[config.mk]
export PLATFORM = asap7
export DESIGN_NAME = relu_sched
export DESIGN_NICKNAME = d
export VERILOG_FILES = /design/src/rtl/relu_sched_pkg.sv /design/src/rtl/relu_rr_arb.sv /design/src/rtl/relu_sched.sv
export SDC_FILE = /design/constraint.sdc
export NUM_CORES = 1
export LEC_CHECK = 0
export ABC_CLOCK_PERIOD_IN_PS = 261
export BUFFER_PORTS_ARGS = -buffer_cell BUFx3_ASAP7_75t_R
export CORE_MARGIN = 3
export CORE_UTILIZATION = 30
export CORNER = BC
export DETAILED_ROUTE_END_ITERATION = 10
export PLACE_DENSITY = 0.64
export SYNTH_ARGS = -nofsm -noshare
export SYNTH_HDL_FRONTEND = slang
export SYNTH_HIERARCHICAL = 1
export SYNTH_MINIMUM_KEEP_SIZE = 0
export SYNTH_SLANG_ARGS = --single-unit
[constraint.sdc]
# times in ps, capacitances in fF
create_clock -name CLK -period 261 [get_ports CLK]
set_clock_uncertainty 15 [all_clocks]
set_input_delay 52.2 -clock CLK [delete_from_list [all_inputs] [get_ports CLK]]
set_output_delay 52.2 -clock CLK [all_outputs]
set_load 1 [all_outputs]
[src/rtl/relu_sched_pkg.sv]
`default_nettype none
// ============================================================================
// Module   : relu_sched_pkg
// Purpose  : Shared types and constants for the ReLU scheduler slice.
//            - RELU_LAT    : pipeline depth of the shared activation unit
//            - relu_state_e: scheduler FSM states
//            - relu_sb_t   : sideband carried alongside each in-flight word
// Build    : RELU_SCHED_BYPASS_EN adds the per-word bypass bit to the sideband.
// Revision : 1.0 - initial release
// ============================================================================
package relu_sched_pkg;

    // Cycles from X/X_VLD capture to Y/Y_VLD in the activation unit.
    localparam int RELU_LAT = 2;

    // The sideband channel field is sized for the largest supported NUM_CH;
    // the top truncates it to CH_W on the way out.
    localparam int SB_CH_W = 8;

    typedef enum logic [0:0] {
        ST_IDLE  = 1'b0,
        ST_GRANT = 1'b1
    } relu_state_e;

    typedef struct packed {
        logic [SB_CH_W-1:0] ch;
        logic               last;
`ifdef RELU_SCHED_BYPASS_EN
        logic               byp;
`endif
        logic               vld;
    } relu_sb_t;

endpackage : relu_sched_pkg
`default_nettype wire

[src/rtl/relu_rr_arb.sv]
`default_nettype none
// ============================================================================
// Module   : relu_rr_arb
// Purpose  : Combinational round-robin pick. Searches req_vld_i starting at
//            ptr_i+1 and wrapping, so the channel served last has the lowest
//            priority.
// Ports    : req_vld_i [NUM_CH]  request vector
//            ptr_i     [CH_W]    channel served last
//            idx_o     [CH_W]    selected channel (0 when none found)
//            found_o             at least one request present
// Revision : 1.0 - initial release
// ============================================================================
module relu_rr_arb #(
    parameter int NUM_CH = 4,
    parameter int CH_W   = $clog2(NUM_CH)
) (
    input  logic [NUM_CH-1:0] req_vld_i,
    input  logic [CH_W-1:0]   ptr_i,
    output logic [CH_W-1:0]   idx_o,
    output logic              found_o
);

    logic [CH_W-1:0] cand;

    always_comb begin
        found_o = 1'b0;
        idx_o   = '0;
        cand    = '0;
        for (int k = 1; k <= NUM_CH; k++) begin
            cand = CH_W'((int'(ptr_i) + k) % NUM_CH);
            if (!found_o && req_vld_i[cand]) begin
                found_o = 1'b1;
                idx_o   = cand;
            end
        end
    end

endmodule : relu_rr_arb
`default_nettype wire

[src/rtl/relu_sched.sv]
`default_nettype none
// ============================================================================
// Module   : relu_sched
// Purpose  : Round-robin scheduler sharing one ReLU activation unit among
//            NUM_CH channels. Grants one channel at a time in bursts of up to
//            BURST words, tracks {ch, last, byp} through the unit's pipeline
//            and re-tags the results onto a single valid/ready stream.
// Build    : RELU_SCHED_BYPASS_EN - adds REQ_BYP; bypass words return the
//            unit's PASSTHRU (raw X) instead of the rectified value.
// Ports    : CLK, RESET (sync, active-high)
//            REQ_DATA/REQ_VLD/REQ_LAST[/REQ_BYP] in, REQ_RDY out  - channels
//            RELU_EN/RELU_X/RELU_X_VLD out, RELU_Y/RELU_Y_VLD/RELU_PASSTHRU in
//            OUT_DATA/OUT_VLD/OUT_CH/OUT_LAST out, OUT_RDY in  - result stream
//            DRAINED out - idle with nothing in flight
// Revision : 1.0 - initial release
// ============================================================================
module relu_sched
    import relu_sched_pkg::*;
#(
    parameter int NUM_CH  = 4,
    parameter int INWIDTH = 16,
    parameter int BURST   = 8,
    localparam int CH_W   = $clog2(NUM_CH)
) (
    input  logic                        CLK,
    input  logic                        RESET,
    input  logic [NUM_CH*INWIDTH-1:0]   REQ_DATA,
    input  logic [NUM_CH-1:0]           REQ_VLD,
    input  logic [NUM_CH-1:0]           REQ_LAST,
`ifdef RELU_SCHED_BYPASS_EN
    input  logic [NUM_CH-1:0]           REQ_BYP,
`endif
    output logic [NUM_CH-1:0]           REQ_RDY,
    output logic                        RELU_EN,
    output logic [INWIDTH-1:0]          RELU_X,
    output logic                        RELU_X_VLD,
    input  logic [INWIDTH-1:0]          RELU_Y,
    input  logic                        RELU_Y_VLD,
    input  logic [INWIDTH-1:0]          RELU_PASSTHRU,
    output logic [INWIDTH-1:0]          OUT_DATA,
    output logic                        OUT_VLD,
    input  logic                        OUT_RDY,
    output logic [CH_W-1:0]             OUT_CH,
    output logic                        OUT_LAST,
    output logic                        DRAINED
);

    localparam int CNT_W = (BURST > 1) ? $clog2(BURST) : 1;

    relu_state_e        state_q;
    logic [CH_W-1:0]    ptr_q;
    logic [CH_W-1:0]    gnt_q;
    logic [CNT_W-1:0]   cnt_q;
    relu_sb_t           sb_q [RELU_LAT];
    relu_sb_t           sb_d;
    relu_sb_t           sb_out;

    logic [INWIDTH-1:0] req_word [NUM_CH];
    logic [CH_W-1:0]    arb_idx;
    logic               arb_found;
    logic               in_grant;
    logic               xfer;
    logic               burst_end;

    for (genvar i = 0; i < NUM_CH; i++) begin : g_unpack
        assign req_word[i] = REQ_DATA[i*INWIDTH +: INWIDTH];
    end

    relu_rr_arb #(
        .NUM_CH (NUM_CH),
        .CH_W   (CH_W)
    ) u_arb (
        .req_vld_i (REQ_VLD),
        .ptr_i     (ptr_q),
        .idx_o     (arb_idx),
        .found_o   (arb_found)
    );

    // A valid result that downstream refuses freezes the whole activation
    // pipeline, so the head word and its sideband stay put.
    assign RELU_EN    = !(RELU_Y_VLD && !OUT_RDY);
    assign in_grant   = (state_q == ST_GRANT);
    assign xfer       = in_grant && REQ_VLD[gnt_q] && RELU_EN;
    assign burst_end  = REQ_LAST[gnt_q] || (cnt_q == CNT_W'(BURST - 1));

    assign RELU_X     = in_grant ? req_word[gnt_q] : '0;
    assign RELU_X_VLD = xfer;

    always_comb begin
        REQ_RDY = '0;
        if (in_grant && RELU_EN) begin
            REQ_RDY[gnt_q] = 1'b1;
        end
    end

    always_ff @(posedge CLK) begin
        if (RESET) begin
            state_q <= ST_IDLE;
            ptr_q   <= CH_W'(NUM_CH - 1);
            gnt_q   <= '0;
            cnt_q   <= '0;
        end else begin
            case (state_q)
                ST_IDLE: begin
                    if (arb_found) begin
                        gnt_q   <= arb_idx;
                        cnt_q   <= '0;
                        state_q <= ST_GRANT;
                    end
                end
                ST_GRANT: begin
                    if (xfer) begin
                        if (burst_end) begin
                            ptr_q   <= gnt_q;
                            cnt_q   <= '0;
                            state_q <= ST_IDLE;
                        end else begin
                            cnt_q   <= cnt_q + 1'b1;
                        end
                    end
                end
                default: state_q <= ST_IDLE;
            endcase
        end
    end

    // Sideband entering the pipeline alongside X. Flags are qualified with
    // the transfer so idle slots carry clean zeros.
    always_comb begin
        sb_d      = '0;
        sb_d.ch   = SB_CH_W'(gnt_q);
        sb_d.last = REQ_LAST[gnt_q] && xfer;
`ifdef RELU_SCHED_BYPASS_EN
        sb_d.byp  = REQ_BYP[gnt_q] && xfer;
`endif
        sb_d.vld  = xfer;
    end

    // Advances exactly when the activation unit does, keeping alignment.
    always_ff @(posedge CLK) begin
        if (RESET) begin
            for (int i = 0; i < RELU_LAT; i++) begin
                sb_q[i] <= '0;
            end
        end else if (RELU_EN) begin
            sb_q[0] <= sb_d;
            for (int i = 1; i < RELU_LAT; i++) begin
                sb_q[i] <= sb_q[i-1];
            end
        end
    end

    assign sb_out   = sb_q[RELU_LAT-1];
    assign OUT_VLD  = RELU_Y_VLD;
    assign OUT_CH   = sb_out.ch[CH_W-1:0];
    assign OUT_LAST = sb_out.last;

`ifdef RELU_SCHED_BYPASS_EN
    assign OUT_DATA = sb_out.byp ? RELU_PASSTHRU : RELU_Y;
`else
    assign OUT_DATA = RELU_Y;
    logic unused_passthru;
    assign unused_passthru = ^RELU_PASSTHRU;
`endif

    logic unused_sb;
    assign unused_sb = ^{sb_out.ch, sb_out.vld};

    assign DRAINED  = !in_grant && !sb_q[0].vld && !RELU_Y_VLD;

endmodule : relu_sched
`default_nettype wire

# Word level (Yosys, flattened, before mapping)
# Memories as Yosys holds them, arrays and structs flattened.
# Cells that the tools add are included.
# totals
regBits	8
mem_bits_rw	20
in_bits	108
word_cells	89
mem_count	1
# memory_table
name	words	word_bits	rd	rd_clocked_by_memory_dff	wr	line_no	rtl
sb_q	2	10	2	0	2	relu_sched.sv:54	relu_sb_t sb_q [RELU_LAT];
# op_classes
addsub	5
magnitude_cmp	7
n_eq_ne	3
muxes	42
n_bitwise	4
reduce_logical	23
# op_table
op	count
2-to-1 mux 16 bit	3
binary-select mux 16 bit (select 2 bit)	1
2-to-1 mux 10 bit	2
2-to-1 mux 1 bit	19
less-than comparator 2 x 3 -> 1 bit (second input constant)	5
binary-select mux 1 bit (select 2 bit)	6
logical AND 1 bit	11
2-to-1 mux 3 bit	3
zero test 1 bit	8
2-to-1 mux 2 bit	4
case mux 3 bit (2 select lines)	1
adder 2 x 1 -> 2 bit (second input constant)	2
adder 2 bit (second input constant)	2
2-to-1 mux 4 bit	1
AND reduction 2 bit	2
adder 3 x 1 -> 3 bit (second input constant)	1
equality test 3 bit (second input constant)	1
greater-or-equal comparator 3 bit (second input constant)	1
inverter 2 -> 3 bit	1
AND reduction 3 bit	1
demux 1 bit (select 2 bit)	1
greater-or-equal comparator 2 x 1 -> 1 bit (second input constant)	1
inequality test 2 x 1 -> 1 bit (second input constant)	1
inequality test 2 bit (second input constant)	1
4 further kinds	5

# Depth between registers and ports, before layout
# Gate-level depths: netlist of run 1.
# logic_depth
word_depth	15
mapped_depth	7
ltp_nobuf	6

# Cells and area by module
# Netlist of run 1, hierarchy kept.
# modules_own_cells
mod	instances	cells_each	area_each_um2	seq_area_each_um2
relu_sched	1	225	22.847	4.374
relu_rr_arb	1	16	1.298	0.000

# Worst setup path before layout of run 1
# No wires, ideal clock.
# synth_timing
path_kind	reg2out
startpoint	register gnt_q[0]
endpoint	output port RELU_X[0]
t_arrival_ps	170.0
t_required_ps	193.8
slack_ps	23.8
stages_incl_launch_ff	7
path_buffers	3
path_cell_list	DFFHQNx1 -> BUFx3 -> BUFx2 -> BUFx3 -> AND2x2 -> AO21x1 -> OA211x2
# synth_between
elab_chain_cells	5
# synth_rtl
item	line_no	rtl
start: declaration	relu_sched.sv:52	logic [CH_W-1:0] gnt_q;
start signal: assignment	relu_sched.sv:106	gnt_q <= arb_idx;
inverter 2 -> 3 bit (not written as such)	relu_sched.sv:86	assign RELU_X = in_grant ? req_word[gnt_q] : '0;
binary-select mux 16 bit (select 2 bit)	relu_sched.sv:86	
2-to-1 mux 16 bit (not written as such) (2 in series)	relu_sched.sv:86	
2-to-1 mux 16 bit	relu_sched.sv:86	
end: declaration	relu_sched.sv:35	output logic [INWIDTH-1:0] RELU_X,
# No other way between the ends. The select of a mux whose other input is x is not followed.

# Final worst setup path of run 1
# layout_timing
startpoint	register gnt_q[0]
endpoint	output port RELU_X[11]
# The elaborated chain is that of the path after synthesis.

==> metrics.cfg, run 1 <==
[power]
pwr-share-clk_pct = 13.4
switching_share_pct = 31.41
ir_drop_mv = 2.559
finalPower_w = 0.0003682
switchingPower_w = 0.0001156
pwr-share-comb_pct = 59.7
internal-power_w = 0.0002525
power_leakage_nw = 25.54
power_density_mw_per_mm2 = 10570
seqPwrFrac_pct = 26.9

[critical_path]
r2r_end = cnt_q[1]
slowest_stage = DFFHQNx2
crit_path_start_kind = flip-flop
cpMostUsedCell = BUFx3
crit_path_max_incr_delay_ps = 50
regToRegSetupSlack_ps = 47
r2r_cells = 8
arrival_ps = 198
worstPathCellList = BUFx3 -> BUFx6f -> AND2x2 -> AO21x1 -> OR2x2 -> OA211x2 -> BUFx3
cp.required_ps = 194
criticalPathCategory = reg -> out
end_kind = primary output
r2r_start = gnt_q[0]
cp_max_fo = 5

[layout]
fin_nets = 439
stdcell_area_um2 = 34.82
drive_above_1_share_pct = 67.27
fillerInstances = 468
synthToLayoutAreaGrowth_pct = 44.21
n_antenna_cell = 0
fin_util_pct = 45.23

[drt]
remaining_drc_errors = 0
drtPass1Iterations = 4
wl_m2_um = 279
ant_nets = 0
vias = 2379
drt-total-wl_um = 905
routed.top_layer = M6
avgRoutedWirePerCell_um = 2.297
drt-initial-drc-count = 40
wl_m4_um = 135
via_per_inst = 6.038
wl_m3_um = 315

[min_path]
holdPathEnd = cnt_q[1]
hold_depth = 3
hold_start = RESET
hold_class = in -> reg

[global_route]
grt-ovfl-total = 0
grt_pass1_wl_um = 1272
gr-usage-all-layers_pct = 4.554
grt_pass1_vias = 2298
grt_max_degree = 39

[place]
dpl_worst_slack_ps = 25.34
place_congestion = 0.5140
place_area_um2 = 32.95
dp_hpwl_um = 747.4
portBuffers = 102

[synthesis]
synth_seq_area_share_pct = 18.12
avgSynthCellArea_um2 = 0.1002
synth_fp_nets = 349
syn_inst = 241
syn_area_um2 = 24.14
ys_ff_latch = 15
yosysWarningCount = 33
synth.distinct_cells = 24

[run_status]
outcome = finished with violations
failed_checks = setup timing

[cts]
hold_buffers = 0
cts_max_level = 1
numCtsBuffers = 3
cts.sinks = 15
clockRootBuffer = BUFx2
cts_buffer_depth = 2
clk_latency_ps = 32
cts_tree = done
clkTransAtPathRegs_ps = 19

[die]
die_area_um2 = 224.1
num_io_pins = 151
initial_core_util_pct = 31.36
fp-row-count = 32
die_w_um = 14.97
core_um2 = 76.98
fp.dieH_um = 14.97

[timing]
fin_crit_sh_pct = 101.4
slew_headroom_pct = 77.31
fin_crit_ps = 264.7
rsz0062_at_grt = true
hold_viol_final = 0
final_max_slew_viol_count = 0
worst_slew_pin_slew_ps = 72.62
fmax_ghz = 3.778
fin_ws_ps = -3.713
setup_viol = 16

[flow_run]
maxCapViolCount = 0

[placed cells by master, fill, tap and decap left out, drive strengths merged]
| master | count |
|---|---|
| AOI22 | 1 |
| AOI21 | 1 |
| BUF | 123 |
| INV | 24 |
| AND3 | 3 |
| OAI22 | 1 |
| OA21 | 10 |
| AND2 | 40 |
| OA211 | 28 |
| AND5 | 1 |
| OR4 | 3 |
| AO32 | 3 |
| AO21 | 39 |
| OR3 | 4 |
| NAND2 | 11 |
| NOR2 | 5 |
| AND4 | 1 |
| DFFHQN | 15 |
| OR2 | 17 |
[metrics by stage]
step	TNS, ps	hold slack, ps	cells
floorplan	0	32.93	241
global placement	0	34.12	380
detailed placement	0	34.39	380
CTS	-93.18	24.98	389
global route	-151.1	24.54	394
finish	-43.24	26.10	394
[cell type report]
| class | count | area (µm²) | share of cell area [%] |
|---|---|---|---|
| sequential | 15 | 4.389 | 12.60 |
| timing repair buffer | 119 | 10.80 | 31.03 |
| multi-input combinational | 168 | 16.23 | 46.61 |
| clock buffer | 4 | 0.2916 | 0.8375 |
| tap | 64 | 1.866 | 5.360 |
| inverter | 24 | 1.239 | 3.559 |
[metal layers]
layer,vias up,global-route usage (%)
M7,-,0
M6,0,0.1864
M5,6,5.242
M4,101,3.256
M3,167,6.681
M2,1126,7.822
M1,979,-
[cells by family after synthesis]
logic type / count (synthesis) / share of synthesized area (%)
buf+inv: 58 / 15.64
simple gates: 85 / 31.16
flops: 15 / 18.12
compound gates: 83 / 35.08
[registers in the layout, summed over array words and instances (netlist names)]
signal and flops:
ptr_q 2, sb_q 7, in_grant 1, gnt_q 2, cnt_q 3
[power groups by stage]
stage | combinational, W | sequential [W] | clock (W)
6_report | 0.000220 | 0.0000992 | 0.0000494
5_1_grt | 0.000231 | 0.0000995 | 0.0000527
4_1_cts | 0.000210 | 0.000100 | 0.0000494
3_5_place_dp | 0.000204 | 0.000103 | 0
3_3_place_gp | 0.000203 | 0.000103 | 0
2_1_floorplan | 0.000142 | 0.000102 | 0
[synthesized netlist by cell type]
library cell | n | share of area, %
OA21x2 | 10 | 4.2
BUFx6f | 2 | 1.2
INVx1 | 22 | 4.0
OR4x1 | 3 | 1.3
OR2x2 | 17 | 6.2
AO21x2 | 1 | 0.42
AND4x1 | 1 | 0.42
NAND2x1 | 11 | 4.0
AO32x1 | 3 | 1.4
OR3x1 | 4 | 1.4
AND2x2 | 40 | 14
AOI21x1 | 1 | 0.48
AOI22x1 | 1 | 0.60
AND5x1 | 1 | 0.48
BUFx2 | 30 | 9.1
OA211x2 | 28 | 14
INVx3 | 1 | 0.30
BUFx3 | 2 | 0.72
DFFHQNx1 | 15 | 18
OAI22x1 | 1 | 0.60
AO21x1 | 38 | 14
NOR2x1 | 5 | 1.8
AND3x1 | 3 | 1.1
INVx4 | 1 | 0.36
[repair_timing]
item                                    in CTS  in global routing
endpoints found under the hold margin        0                  0
endpoints found under the setup margin      17                 17
gates resized for setup                      6                 17
cloned                                       1                  1
setup buffers                                4                  4
pin swaps                                    0                  7
[worst max-delay path by stage]
stage	start	to	slack (ps)	cells after the start
2_1_floorplan	gnt_q[0]	RELU_X[0]	24	6
3_3_place_gp	gnt_q[0]	RELU_X[9]	26	5
3_5_place_dp	gnt_q[0]	RELU_X[9]	25	5
4_1_cts	gnt_q[0]	RELU_X[9]	-7	5
5_1_grt	gnt_q[0]	RELU_X[15]	-10	7
6_report	gnt_q[0]	RELU_X[11]	-4	7
[critical path: cells and delay by family (launching register included)]
kind	cells	cell delay [ps]
AO/OA/AOI/OAI	2	39
buffers and inverters	3	46
flip-flops	1	50
AND/OR/NAND/NOR	2	30
Power figures use the tool's default switching activity.
==> run 2, diff against run 1 <==
CORE_MARGIN = 0.5   (was 3)
SETUP_SLACK_MARGIN = 20.0   (was not set)
==> run 2 against run 1 <==
  * Final cell count shrank 1.0%
  * Clock power down 2%
  * Global-route usage is 2.9 points higher
  * The flow still finishes with violations (setup timing)
  * Via count up 1.6%
  * Setup slack gained 0.42 ps
  * Largest cell class unchanged
  * Sequential cell count did not move
  * Sequential power about the same
  * Worst hold slack got worse by 0.41 ps
  * Critical endpoint is now RELU_X[2]
==> metrics.cfg, run 2 (synthesis gave the netlist of run 1 again) <==
[timing]
fmax_ghz = 3.784
slew_headroom_pct = 77.24
rsz0062_at_grt = true
final_max_slew_viol_count = 0
setup_viol = 15
fin_ws_ps = -3.291
worst_slew_pin_slew_ps = 72.84
fin_crit_ps = 264.3
fin_crit_sh_pct = 101.3
setup-tns-final_ps = -31.97
hold_viol_final = 0

[global_route]
grt_pass1_wl_um = 975
gr-usage-all-layers_pct = 7.502
grt-ovfl-total = 0
grt_pass1_vias = 2261
grt_max_degree = 22

[drt]
ant_nets = 0
via_per_inst = 6.195
wl_m4_um = 62
drtPass1Iterations = 3
drt-initial-drc-count = 60
remaining_drc_errors = 0
wl_m3_um = 261
avgRoutedWirePerCell_um = 1.597
drt-total-wl_um = 623
wl_m2_um = 237
vias = 2416

[layout]
top_register = sb_q
n_antenna_cell = 0
fillerInstances = 441
reg.largest.list = sb_q: 7 flops, cnt_q: 3 flops
drive_above_1_share_pct = 66.98
fin_nets = 433
mostFrequentLayoutCells = 109 x BUFx3, 39 x AND2x2, 38 x AO21x1
final_common_cell = BUFx3
stdcell_count = 390
synthToLayoutAreaGrowth_pct = 40.64
largest_register_ffs = 7

[power]
seqPwrFrac_pct = 27.9
power_leakage_nw = 24.21
internal-power_w = 0.0002452
switchingPower_w = 0.0001108
ir_drop_mv = 2.178
pwr-share-comb_pct = 58.5
finalPower_w = 0.0003560
power_density_mw_per_mm2 = 10480
switching_share_pct = 31.12
pwr-share-clk_pct = 13.6

[die]
core_um2 = 79.39
num_io_pins = 151
fp-row-count = 33
die_area_um2 = 99.42
initial_core_util_pct = 30.41
die_w_um = 9.971
fp.dieH_um = 9.971

[cts]
cts.sinks = 15
clk_latency_ps = 32
cts_tree = done
clockRootBuffer = BUFx2
clkTransAtPathRegs_ps = 19
numCtsBuffers = 3
cts_buffer_depth = 2
cts_max_level = 1

[critical_path]
r2r_end = cnt_q[1]
cp.required_ps = 194
crit_path_start_kind = flip-flop
r2r_start = gnt_q[0]
slowest_stage = DFFHQNx2
regToRegSetupSlack_ps = 46
end_kind = primary output
arrival_ps = 197
criticalPathCategory = reg -> out
crit_path_max_incr_delay_ps = 56
cp_max_fo = 10
worstPathCellList = BUFx4f -> AND2x2 -> AO21x1 -> OR2x2 -> OA211x2 -> BUFx3
r2r_cells = 6

[place]
portBuffers = 102
place_congestion = 0.5112
dpl.cell_count = 382
dp_hpwl_um = 477.2
dpl_worst_slack_ps = 29.19

[flow_run]
maxCapViolCount = 0

[min_path]
hold_class = in -> reg
holdPathEnd = cnt_q[1]
hold_start = RESET
hold_depth = 3

[run_status]
failed_checks = setup timing
outcome = finished with violations

run 2: worst max-delay path: cells and delay by family, from the launching register on:
kind	cells	cell delay (ps)
DFF	1	56
AOI/OAI and AO/OA	2	40
buffers and inverters	2	37
and+or+nand+nor	2	32
run 2: worst max path at each step:
stage,endpoint,from,slack (ps),cells after the start
6_report,RELU_X[2],gnt_q[0],-3,6
5_1_grt,RELU_X[8],gnt_q[0],-9,5
4_1_cts,RELU_X[12],gnt_q[0],-3,6
3_5_place_dp,RELU_X[12],gnt_q[0],29,6
3_3_place_gp,RELU_X[12],gnt_q[0],30,6
2_1_floorplan,RELU_X[0],gnt_q[0],24,6
run 2: what timing repair did:
item / 4_1_cts / 5_1_grt
endpoints found under the setup margin: 21 / 17
cloned: 1 / 1
resized for setup: 2 / 4
hold buffers: 0 / 0
setup buffers: 0 / 2
run 2: power by group through the flow:
stage | clock network [W] | registers (W) | logic (W)
5_1_grt | 0.0000521 | 0.0000995 | 0.000218
6_report | 0.0000483 | 0.0000993 | 0.000208
4_1_cts | 0.0000493 | 0.0000986 | 0.000205
3_3_place_gp | 0 | 0.000102 | 0.000202
3_5_place_dp | 0 | 0.000102 | 0.000203
2_1_floorplan | 0 | 0.000102 | 0.000142
run 2: final cells by class:
class | instances | area (µm²) | area share (%)
multi-input cells | 168 | 16.05 | 47.27
flip-flops and latches | 15 | 4.389 | 12.92
clock buffers | 4 | 0.2916 | 0.8587
well taps | 66 | 1.925 | 5.668
inverters | 24 | 1.137 | 3.349
repair buffers | 113 | 10.16 | 29.93
run 2: layer usage:
layer	part of all wire, %	global-route usage [%]
M2	38	16.80
M6	0.32	0.4121
M5	9.3	3.249
M4	10	2.430
M7	0	0
M3	42	13.97
run 2: metrics by stage:
stage / utilization (%) / hold WS, ps / cell area [µm²]
floorplan: - / 32.93 / 24.14
global placement: 41.65 / 34.23 / 33.07
detailed placement: 41.65 / 34.34 / 33.07
CTS: 42.24 / 24.72 / 33.53
global route: 42.77 / 24.53 / 33.96
finish: 42.77 / 25.69 / 33.96
